## src/rtl/alu_mul_seq.sv

```systemverilog
// alu_mul_seq: sequential signed 32x32->64 Booth multiplier, radix-4 when ALU_MUL_RADIX4_EN is defined
module alu_mul_seq (
  input  logic        clk,
  input  logic        reset,
  input  logic        start,
  input  logic [31:0] a,
  input  logic [31:0] b,
  output logic        busy,
  output logic        done,
  output logic [31:0] hi,
  output logic [31:0] lo
);
`ifdef ALU_MUL_RADIX4_EN
  localparam int AW = 34, SH = 2, STEPS = 16;
`else
  localparam int AW = 33, SH = 1, STEPS = 32;
`endif
  typedef enum logic [1:0] {IDLE, RUN, DONE} state_t;
  state_t state;
  logic [AW-1:0] acc, m, sum;
  logic [31:0] q;
  logic q1;
  logic [4:0] cnt;
  logic [AW+32:0] shifted;
`ifdef ALU_MUL_RADIX4_EN
  logic [2:0] t;
  always_comb begin
    t = {q[1:0], q1};
    sum = (t == 3'b001 || t == 3'b010) ? acc + m :
          (t == 3'b011) ? acc + (m << 1) :
          (t == 3'b100) ? acc - (m << 1) :
          (t == 3'b101 || t == 3'b110) ? acc - m : acc;
    shifted = $signed({sum, q, q1}) >>> SH;
  end
`else
  always_comb begin
    sum = ({q[0], q1} == 2'b01) ? acc + m :
          ({q[0], q1} == 2'b10) ? acc - m : acc;
    shifted = $signed({sum, q, q1}) >>> SH;
  end
`endif
  always_ff @(posedge clk) begin
    if (reset) begin
      state <= IDLE;
      busy  <= 1'b0;
      done  <= 1'b0;
      hi    <= '0;
      lo    <= '0;
      cnt   <= '0;
      acc   <= '0;
      m     <= '0;
      q     <= '0;
      q1    <= 1'b0;
    end else begin
      case (state)
        IDLE: begin
          done <= 1'b0;
          if (start) begin
            state <= RUN;
            busy  <= 1'b1;
            m     <= {{(AW-32){a[31]}}, a};
            acc   <= '0;
            q     <= b;
            q1    <= 1'b0;
            cnt   <= '0;
          end
        end
        RUN: begin
          acc <= shifted[AW+32:33];
          q   <= shifted[32:1];
          q1  <= shifted[0];
          cnt <= cnt + 5'd1;
          if (cnt == 5'(STEPS-1)) begin
            state <= DONE;
            busy  <= 1'b0;
            done  <= 1'b1;
            hi    <= shifted[64:33];
            lo    <= shifted[32:1];
          end
        end
        DONE: begin
          state <= IDLE;
          done  <= 1'b0;
        end
        default: state <= IDLE;
      endcase
    end
  end
endmodule

```

## config.mk

```make
export PLATFORM = ihp-sg13g2
export DESIGN_NAME = alu_mul_seq
export DESIGN_NICKNAME = d
export VERILOG_FILES = /design/src/rtl/alu_mul_seq.sv
export SDC_FILE = /design/constraint.sdc
export NUM_CORES = 1
export LEC_CHECK = 0
export BUFFER_PORTS_ARGS = -buffer_cell sg13g2_buf_1
export CAP_MARGIN = 20
export CORE_MARGIN = 24
export CORE_UTILIZATION = 50
export DETAILED_ROUTE_END_ITERATION = 10
export PLACE_DENSITY = 0.73
export SYNTH_ARGS = -nofsm -noshare
export SYNTH_HDL_FRONTEND = slang
export SYNTH_SLANG_ARGS = --single-unit
```

## constraint.sdc

```tcl
create_clock -name clk -period 2.4 [get_ports clk]
set_input_delay 0.12 -clock clk [delete_from_list [all_inputs] [get_ports clk]]
set_output_delay 0.12 -clock clk [all_outputs]
set_load 0.05 [all_outputs]
```

==> results of run 1 <==
[cell usage in the layout (no fill, tap or decap), types with 46 or more instances in the layout]
master           n
nand3_1         46
nor2_1         143
buf_1          330
nand2_1        252
inv_1           89
o21ai_1        114
dlygate4sd3_1   63
xnor2_1         69
tiehi          170
a22oi_1         76
dfrbpq_1       154
a21oi_1        162
[metal layers]
layer | wire, um | GRT usage | vias up
Metal2 | 24700 | 0.247 | 5398
Metal4 | 2900 | 0.00101 | 9
Metal1 | - | - | 6074
Metal3 | 21500 | 0.156 | 468
Metal5 | 84 | 0 | -
[per-stage QoR]
step | hold slack [ps] | setup slack, ps | TNS (ps) | instance area [um^2] | utilization
floorplan | 231 | 39.1 | 0 | 22200 | -
global placement | 282 | -38.9 | -74.1 | 22900 | 0.558
detailed placement | 289 | -83.6 | -138 | 22900 | 0.558
CTS | 8.43 | -3.91 | -3.91 | 25500 | 0.621
global route | 28.7 | -132 | -1870 | 25800 | 0.630
finish | 46.3 | -56.1 | -96.6 | 25800 | 0.630
[power breakdown]
part           switching [mW]  total (mW)  internal, mW
logic                   0.500       0.853         0.353
clock network           0.965        2.96          1.99
registers              0.0628        4.00          3.94
[cell families (layout without fill, tap and decap cells)]
group                     after synthesis  after routing  share of synthesized area
and+or+nand+nor                       635            635                      0.248
muxes                                   9              9                    0.00789
buffers and inverters                 232            543                     0.0935
DFF                                   170            170                      0.398
xor gates and xnor gates               86             86                     0.0596
other                                   1            170                   0.000347
AOI/OAI and AO/OA                     404            404                      0.192
[how the worst min path moves through the flow]
stage | endpoint | startpoint | slack (ps)
CTS | q[18] | b[18] | 8
finish | q[18] | b[18] | 50
global placement | cnt[4] | cnt[4] | 280
detailed placement | lo[23] | lo[23] | 290
global route | q[18] | b[18] | 30
floorplan | m[0] | a[0] | 230
[sequential cells by signal, summed over array words and instances (netlist names)]
register / flops
done: 1
q: 32
cnt: 5
hi: 32
q1: 1
busy: 1
state: 2
lo: 32
m: 32
acc: 32
[repair_timing]
action,in CTS,in global routing
hold buffers,63,0
gates cloned,0,0
hold endpoints to repair,62,0
gates resized for setup,1,32
endpoints found under the setup margin,5,40
setup buffers,1,40
pin swaps,3,53
[cell type report]
type                            instances  share of cell area
Sequential cell                       170               0.324
Timing Repair Buffer                  402               0.136
Multi-Input combinational cell       1134               0.415
Tie cell                              170              0.0478
Inverter                               82              0.0175
Clock inverter                         10             0.00211
Clock buffer                           49              0.0583
[worst min-delay path, stage by stage]
cell and delay [ps]:
buf_1 60, nand2_1 40, a21oi_1 70, a21oi_1 60, nor2_1 40
==> flow_summary_export.csv, run 1 <==
group,metric,value,unit
worst_setup_path,critPathCapture,"hi[27]",
floorplanning,start_util,0.511,
logic_synthesis,ys_warn_count,1,
cells_and_area,drive_gt1_frac,0.0511,
flow_run,max_cap_violations,0,
cts,clkTransAtPathRegs,30,ps
timing,slew_violations,0,
cts,cts_sinks,170,
logic_synthesis,netlist_top_cells_count,"nand2_1 (254), dfrbpq_1 (170), a21oi_1 (168)",
cts,clockBufferDepth,3,
worst_setup_path,rrSetupSlack,-60,ps
timing,setup_viol,2,
worst_setup_path,worstSetupPathType,"flip-flop to flip-flop",
routing,wl_per_cell,24.4,um
logic_synthesis,synthCells,1537,
worst_setup_path,critPathMaxFanout,7,
worst_setup_path,crit_top_cell,"o21ai_1",
routing,viasPerCell,5.92,
cells_and_area,multi_input_area,10700,um^2
global_routing,grt_max_degree,17,
worst_setup_path,reg2reg_depth,15,
floorplanning,dieHeight,253,um
routing,ant_nets,0,
logic_synthesis,ys_seq_area_frac,0.398,
cells_and_area,syn_to_final_growth,23.4,%
place,gp_congestion,0.530,
timing,setup_ws,-56.1,ps
floorplanning,num_rows,53,
timing,min_period,2460,ps
cells_and_area,fillers,2229,
outcome,outcome,"complete, but fails checks",
global_routing,grt_pass1_vias,11600,
timing,slew_headroom,0.706,
cells_and_area,antenna_cells,0,
worst_setup_path,startpoint_type,"flip-flop",
routing,drc_errors,0,
logic_synthesis,ys_top_cells_by_area,"dfrbpq_1 (40%), nand2_1 (8.8%), a21oi_1 (7.3%)",
routing,drtIter0Drc,704,
cts,cts_buffers,49,
cells_and_area,fin_nets,2076,
logic_synthesis,synth_area_leader_cell,"dfrbpq_1",
timing,fin_skew,7.92,ps
timing,worst_slew_pin_slew,738,ps
logic_synthesis,syn_avg_cell_area,13.6,um^2
global_routing,grt_antenna_before_repair,0,
logic_synthesis,netlist_area,20900,um^2
worst_setup_path,r2r-start,"acc[1]",
worst_setup_path,crit_path_cell_trace,"nor2_2, buf_2, o21ai_1, a221oi_1, a21o_2, o21ai_1, buf_1, nor4_2, a221oi_1, or3_1, nand2_2, mux2_1, a22oi_1, nand3b_1, o21ai_1",
floorplanning,taps,0,
pwr,total_power,7.81,mW
floorplanning,die_area,63800,um^2
worst_setup_path,cpMaxStageDelayCell,"or3_1",
min_path,hp-class,"input pin to flip-flop",
routing,vias,11900,
floorplanning,core,41000,um^2
pwr,power.leakage,1070,nW
worst_setup_path,cp-end-kind,"flip-flop",
floorplanning,die_w,253,um
cts,htree_levels,5,
pwr,power_density,303,nW/um^2
place,place_inst,1858,
logic_synthesis,synth_seq_cells,170,
cts,clock_latency,370,ps
cts,cts_root_buffer,"buf_8",
outcome,violations,"max-fanout violations, negative setup slack",
worst_setup_path,required,2620,ps
min_path,min_path_cells,5,
floorplanning,ios,133,
timing,max_freq,407,MHz
logic_synthesis,synth_cell_types,38,
timing,drv_fanout,1,
place,port_buffers,132,
logic_synthesis,synth.most_common_cell,"nand2_1",
worst_setup_path,r2r-end,"hi[27]",
worst_setup_path,max_stage_delay,230,ps
routing,wl,49.1,mm
worst_setup_path,arrival,2680,ps
cts,cts_tree,"built",
place,dp_hpwl,37.8,mm
logic_synthesis,synth_top_area_share,0.398,
timing,period_share,1.02,
logic_synthesis,synth_ff_type,"dfrbpq_1",
timing,rsz0062_at_grt,"yes",
cells_and_area,regArea,8360,um^2
global_routing,grt.overflow.total,0,
cells_and_area,final_cell_count_no_fill,2017,
global_routing,grt_pass1_wl,76.4,mm
worst_setup_path,crit_start,"acc[1]",
routing,first_pass_iters,5,
worst_setup_path,cp.depth,15,
worst_setup_path,critPathBufInv,2,
pwr,vdd_drop_max,0.0140,V
timing,hold_viol_final,0,
worst_setup_path,path_delay_family,"compound AO/OA/AOI/OAI gates",
global_routing,grt_usage,0.0987,
(Power assumes the default switching activity.)
==> run 2: changes to the inputs <==
==> constraint.sdc (replaced) <==
create_clock -name clk -period 2.4 [get_ports clk]
set_input_delay 0.36 -clock clk [delete_from_list [all_inputs] [get_ports clk]]
set_output_delay 0.36 -clock clk [all_outputs]
set_load 0.05 [all_outputs]
==> run 2 against run 1 <==
Net effect: largest cell class unchanged; maximum frequency is 1.2% higher; the flow still finishes with violations (max-fanout violations, negative setup slack); die area did not move; wire length shrank 2.7%; total power shrank 0.84%; critical path depth did not move.
==> flow_summary_export.csv, run 2 (same netlist as run 1, synthesis figures left out) <==
group,metric,value,unit
pwr,vdd_drop_max,0.00730,V
outcome,outcome,"complete, but fails checks",
routing,drtIter0Drc,609,
worst_setup_path,critPathMaxFanout,7,
place,port_buffers,132,
timing,drv_fanout,1,
routing,first_pass_iters,5,
outcome,violations,"max-fanout violations, negative setup slack",
worst_setup_path,worstSetupPathType,"flip-flop to flip-flop",
worst_setup_path,crit_top_cell,"o21ai_1",
cells_and_area,regArea,8340,um^2
cells_and_area,fillers,2269,
routing,wl,47.8,mm
cts,cts_tree,"built",
global_routing,grt.overflow.total,0,
timing,fin_skew,24.8,ps
floorplanning,start_util,0.511,
worst_setup_path,critPathBufInv,2,
worst_setup_path,cpMaxStageDelayCell,"dfrbpq_2",
pwr,power_density,313,nW/um^2
floorplanning,core,41000,um^2
cells_and_area,fin_nets,2010,
routing,wl_per_cell,24.5,um
place,gp_congestion,0.533,
place,place_inst,1862,
worst_setup_path,max_stage_delay,210,ps
timing,slew_headroom,0.770,
routing,ant_nets,0,
floorplanning,num_rows,53,
floorplanning,ios,133,
cells_and_area,layout_commonest_cell,"buf_1",
timing,hold_viol_final,0,
place,dp_hpwl,37.5,mm
cts,clockBufferDepth,3,
floorplanning,die_w,253,um
worst_setup_path,required,2660,ps
timing,rsz0062_at_grt,"yes",
cells_and_area,fin_util,0.604,
cells_and_area,syn_to_final_growth,18.2,%
cells_and_area,final_cell_count_no_fill,1951,
worst_setup_path,path_delay_family,"compound AO/OA/AOI/OAI gates",
pwr,power.leakage,1130,nW
cells_and_area,multi_input_area,10700,um^2
cts,cts_buffers,49,
cts,cts_root_buffer,"buf_8",
floorplanning,taps,0,
cts,cts_sinks,170,
timing,setup_viol,2,
floorplanning,dieHeight,253,um
timing,period_share,1.01,
worst_setup_path,cp-end-kind,"flip-flop",
timing,slew_violations,0,
cells_and_area,drive_gt1_frac,0.0472,
worst_setup_path,startpoint_type,"flip-flop",
flow_run,max_cap_violations,0,
cells_and_area,final_cell_mix,"buf_1 (322), nand2_1 (253), tiehi (170), a21oi_1 (167), dfrbpq_1 (162)",
global_routing,grt_antenna_before_repair,0,
timing,max_freq,412,MHz
floorplanning,die_area,63800,um^2
global_routing,grt_usage,0.0964,
routing,viasPerCell,5.88,
cts,clock_latency,380,ps
worst_setup_path,crit_path_cell_trace,"nor2_2, o21ai_1, a221oi_1, a21o_2, o21ai_1, buf_2, or4_1, o21ai_1, a221oi_1, o21ai_1, nand2_1, a221oi_1, buf_1, nand3_1, nand3_1",
routing,drc_errors,0,
cts,clkTransAtPathRegs,30,ps
timing,setup_ws,-25.9,ps
timing,min_period,2430,ps
global_routing,grt_pass1_wl,74.3,mm
min_path,hp-class,"input pin to flip-flop",
routing,vias,11500,
cells_and_area,antenna_cells,0,
cts,htree_levels,5,
global_routing,grt_pass1_vias,11500,
global_routing,grt_max_degree,17,
worst_setup_path,arrival,2690,ps
timing,worst_slew_pin_slew,576,ps
==> run 2: power by group <==
part           switching [mW]  total, mW  internal (mW)
logic                   0.482      0.784          0.302
registers              0.0631       4.00           3.94
clock network           0.970       2.96           1.99
==> run 2: per-layer routing <==
metal   global-route usage  wire length, um  vias up
Metal1                   -                -     5943
Metal2               0.236            23900     5142
Metal3               0.155            21200      371
Metal4             0.00322             2560        9
Metal5                   0               64        -
==> run 2: final timing paths <==
check | startpoint | to | slack, ps | cells past startpoint
setup / recovery | acc[1] | acc[28] | -30 | 15
hold / removal | a[24] | m[24] | 150 | 3
setup reg to reg | acc[1] | acc[28] | -30 | 15
hold reg to reg | hi[27] | hi[27] | 290 | 2
==> run 2: what timing repair did <==
action	in CTS	in global routing
pin swaps	10	34
hold buffers	0	0
gates resized for setup	4	12
setup buffers	2	29
setup endpoints to repair	7	32
cloned	0	0
==> run 2: layout make-up <==
type                       count  share of cell area
sequential                   170               0.337
tie                          170              0.0499
inverter                      82              0.0183
clock inverter                10             0.00220
timing repair buffer         336               0.100
clock buffer                  49              0.0608
multi-input combinational   1134               0.432
==> run 2: worst reg2reg max path: cells and delay by family (launching register included) <==
kind / cells / stage delay [ps]
DFF: 1 / 210
and+or+nand+nor: 5 / 530
buffers and inverters: 2 / 250
AOI/OAI and AO/OA: 8 / 1330
==> run 2: per-stage QoR <==
stage / total power, mW / cell area (um^2) / setup TNS, ps / hold slack, ps / setup slack (ps)
final: 7.75 / 24700 / -34.6 / 152 / -25.9
after global placement: 4.76 / 22900 / 0 / 279 / 84.9
after CTS: 7.74 / 24500 / 0 / 133 / 0.129
after detailed placement: 4.77 / 22900 / -152 / 282 / -77.1
after global routing: 8.02 / 24700 / -941 / 66.1 / -103
after floorplan: 4.59 / 22200 / 0 / 267 / 39.1
==> run 3: changes to the inputs <==
--- a/config.mk
+++ b/config.mk
@@ -14,3 +14,4 @@
 export SYNTH_ARGS = -nofsm -noshare
 export SYNTH_HDL_FRONTEND = slang
 export SYNTH_SLANG_ARGS = --single-unit
+export TNS_END_PERCENT = 1
==> run 3 against run 2 <==
Net effect: the run still ends with max-fanout violations, negative setup slack unresolved; combinational power fell by 2%; wire length fell by 0.80%; utilization fell by 0.35 points; sequential share of layout area rose by 0.20 points; cell count fell by 0.87%; sequential power barely moved; critical path depth rose by 1; clock skew barely moved; first-iteration DRC count rose by 0.16%; critical path type unchanged; largest power group unchanged.
==> flow_summary_export.csv, run 3 (same netlist as run 1, synthesis figures left out) <==
group,metric,value,unit
place,gp_congestion,0.533,
routing,first_pass_iters,5,
routing,drc_errors,0,
routing,wl_per_cell,24.5,um
worst_setup_path,r2r-end,"hi[30]",
flow_run,max_cap_violations,0,
pwr,pwr-share-comb,0.100,
worst_setup_path,reg2reg_depth,16,
worst_setup_path,r2r-start,"m[1]",
timing,slew_headroom,0.784,
timing,rsz0062_at_grt,"yes",
cells_and_area,layout_commonest_cell,"buf_1",
worst_setup_path,cp-end-kind,"flip-flop",
min_path,hp-class,"input pin to flip-flop",
floorplanning,core,41000,um^2
cts,cts_sinks,170,
min_path,worstHoldEndpoint,"m[24]",
floorplanning,die_area,63800,um^2
pwr,total_power,7.73,mW
global_routing,grt_max_degree,17,
routing,wl,47.4,mm
pwr,switchingPower,1.51,mW
timing,period_share,1.01,
pwr,internal_power,6.22,mW
global_routing,grt_use_metal3,0.155,
min_path,hp-start,"a[24]",
global_routing,grtUsagemetal4,0.00322,
cts,htree_levels,5,
cts,clock_latency,380,ps
timing,worst_slew_pin_slew,542,ps
worst_setup_path,required,2650,ps
pwr,switching_share,0.195,
floorplanning,taps,0,
floorplanning,ios,133,
worst_setup_path,startpoint_type,"flip-flop",
global_routing,grt_pass1_vias,11500,
floorplanning,die_w,253,um
pwr,vdd_drop_max,0.00610,V
place,dp_hpwl,37.5,mm
timing,fin_skew,24.6,ps
cts,clockBufferDepth,3,
floorplanning,dieHeight,253,um
routing,vias,11400,
floorplanning,num_rows,53,
timing,drv_fanout,1,
pwr,power.leakage,1130,nW
worst_setup_path,critPathMaxFanout,8,
global_routing,grt.overflow.total,0,
worst_setup_path,worstSetupPathType,"flip-flop to flip-flop",
cells_and_area,antenna_cells,0,
place,place_inst,1862,
cts,cts_buffers,49,
global_routing,grt_usage,0.0964,
routing,ant_nets,0,
routing,drtIter0Drc,610,
global_routing,grt_pass1_wl,74.3,mm
cells_and_area,fillers,2277,
worst_setup_path,arrival,2680,ps
floorplanning,start_util,0.511,
global_routing,busiest_layer,"Metal2",
cells_and_area,stdcell_area,24600,um^2
worst_setup_path,rrSetupSlack,-30,ps
timing,hold_slack,151,ps
cells_and_area,drive_gt1_frac,0.0445,
global_routing,grt_antenna_before_repair,0,
place,place_area,22900,um^2
pwr,power_density,314,nW/um^2
outcome,violations,"max-fanout violations, negative setup slack",
cells_and_area,fin_nets,1993,
cts,cts_tree,"built",
global_routing,use_metal2,0.236,
cells_and_area,syn_to_final_growth,17.5,%
pwr,pwr-share-seq,0.517,
timing,hold_viol_final,0,
timing,min_period,2430,ps
outcome,outcome,"complete, but fails checks",
cells_and_area,final_cell_count_no_fill,1934,
cells_and_area,final_cell_mix,"buf_1 (309), nand2_1 (253), tiehi (170), a21oi_1 (167), dfrbpq_1 (162)",
place,port_buffers,132,
min_path,min_path_cells,3,
timing,max_freq,412,MHz
timing,slew_violations,0,
routing,viasPerCell,5.88,
pwr,p_clk_frac,0.383,
timing,setup_viol,4,
timing,setup_ws,-27.6,ps
cts,clkTransAtPathRegs,30,ps
cts,cts_root_buffer,"buf_8",
## run 3: metal layers
metal   wire length [um]  vias to the layer above
Metal4              2410                       10
Metal3             21100                      358
Metal1                 -                     5908
Metal5                64                        -
Metal2             23800                     5099
## run 3: cell type report
type / instances / area [um^2] / share of cell area
Multi-Input combinational cell: 1134 / 10700 / 0.434
Sequential cell: 170 / 8340 / 0.339
Timing Repair Buffer: 319 / 2350 / 0.0954
Clock buffer: 49 / 1500 / 0.0611
Tie cell: 170 / 1230 / 0.0502
Inverter: 82 / 452 / 0.0184
Clock inverter: 10 / 54.4 / 0.00221
## run 3: power by group through the flow
stage	logic, mW	clock network (mW)	registers, mW
floorplan	0.600	0	3.99
global placement	0.726	0	4.03
detailed placement	0.740	0	4.03
CTS	0.746	2.99	4.00
global route	0.855	3.14	4.01
finish	0.770	2.96	4.00
## run 3: stage by stage
| step | setup WS [ps] | util | setup TNS, ps |
|---|---|---|---|
| finish | -27.6 | 0.600 | -74.4 |
| global route | -108 | 0.600 | -1250 |
| CTS | 0.129 | 0.598 | 0 |
| detailed placement | -77.1 | 0.559 | -152 |
| global placement | 84.9 | 0.559 | 0 |
| floorplan | 39.1 | - | 0 |
## run 3: how the worst max path moves through the flow
| stage | start | to | cells past startpoint |
|---|---|---|---|
| after floorplan | m[1] | hi[28] | 18 |
| after CTS | m[8] | hi[27] | 15 |
| final | m[1] | hi[30] | 16 |
| after detailed placement | acc[1] | hi[27] | 15 |
| after global routing | m[1] | acc[28] | 15 |
| after global placement | acc[1] | hi[27] | 15 |
## run 3: critical path, cell delays in order, from the launching register on
cell and delay, ps:
dfrbpq_2 210, nor2_2 90, o21ai_1 90, a221oi_1 200, a21o_2 190, o21ai_1 140
buf_2 110, or4_1 190, o21ai_1 160, a221oi_1 160, buf_1 100, buf_1 80
o21ai_1 100, nand4_1 200, xnor2_1 140, nor2_2 70, o21ai_1 100
## run 3: what timing repair did
action	in CTS	in global routing
endpoints found under the setup margin	7	32
hold buffers	0	0
pin swaps	10	23
setup buffers	2	11
resized for setup	4	9
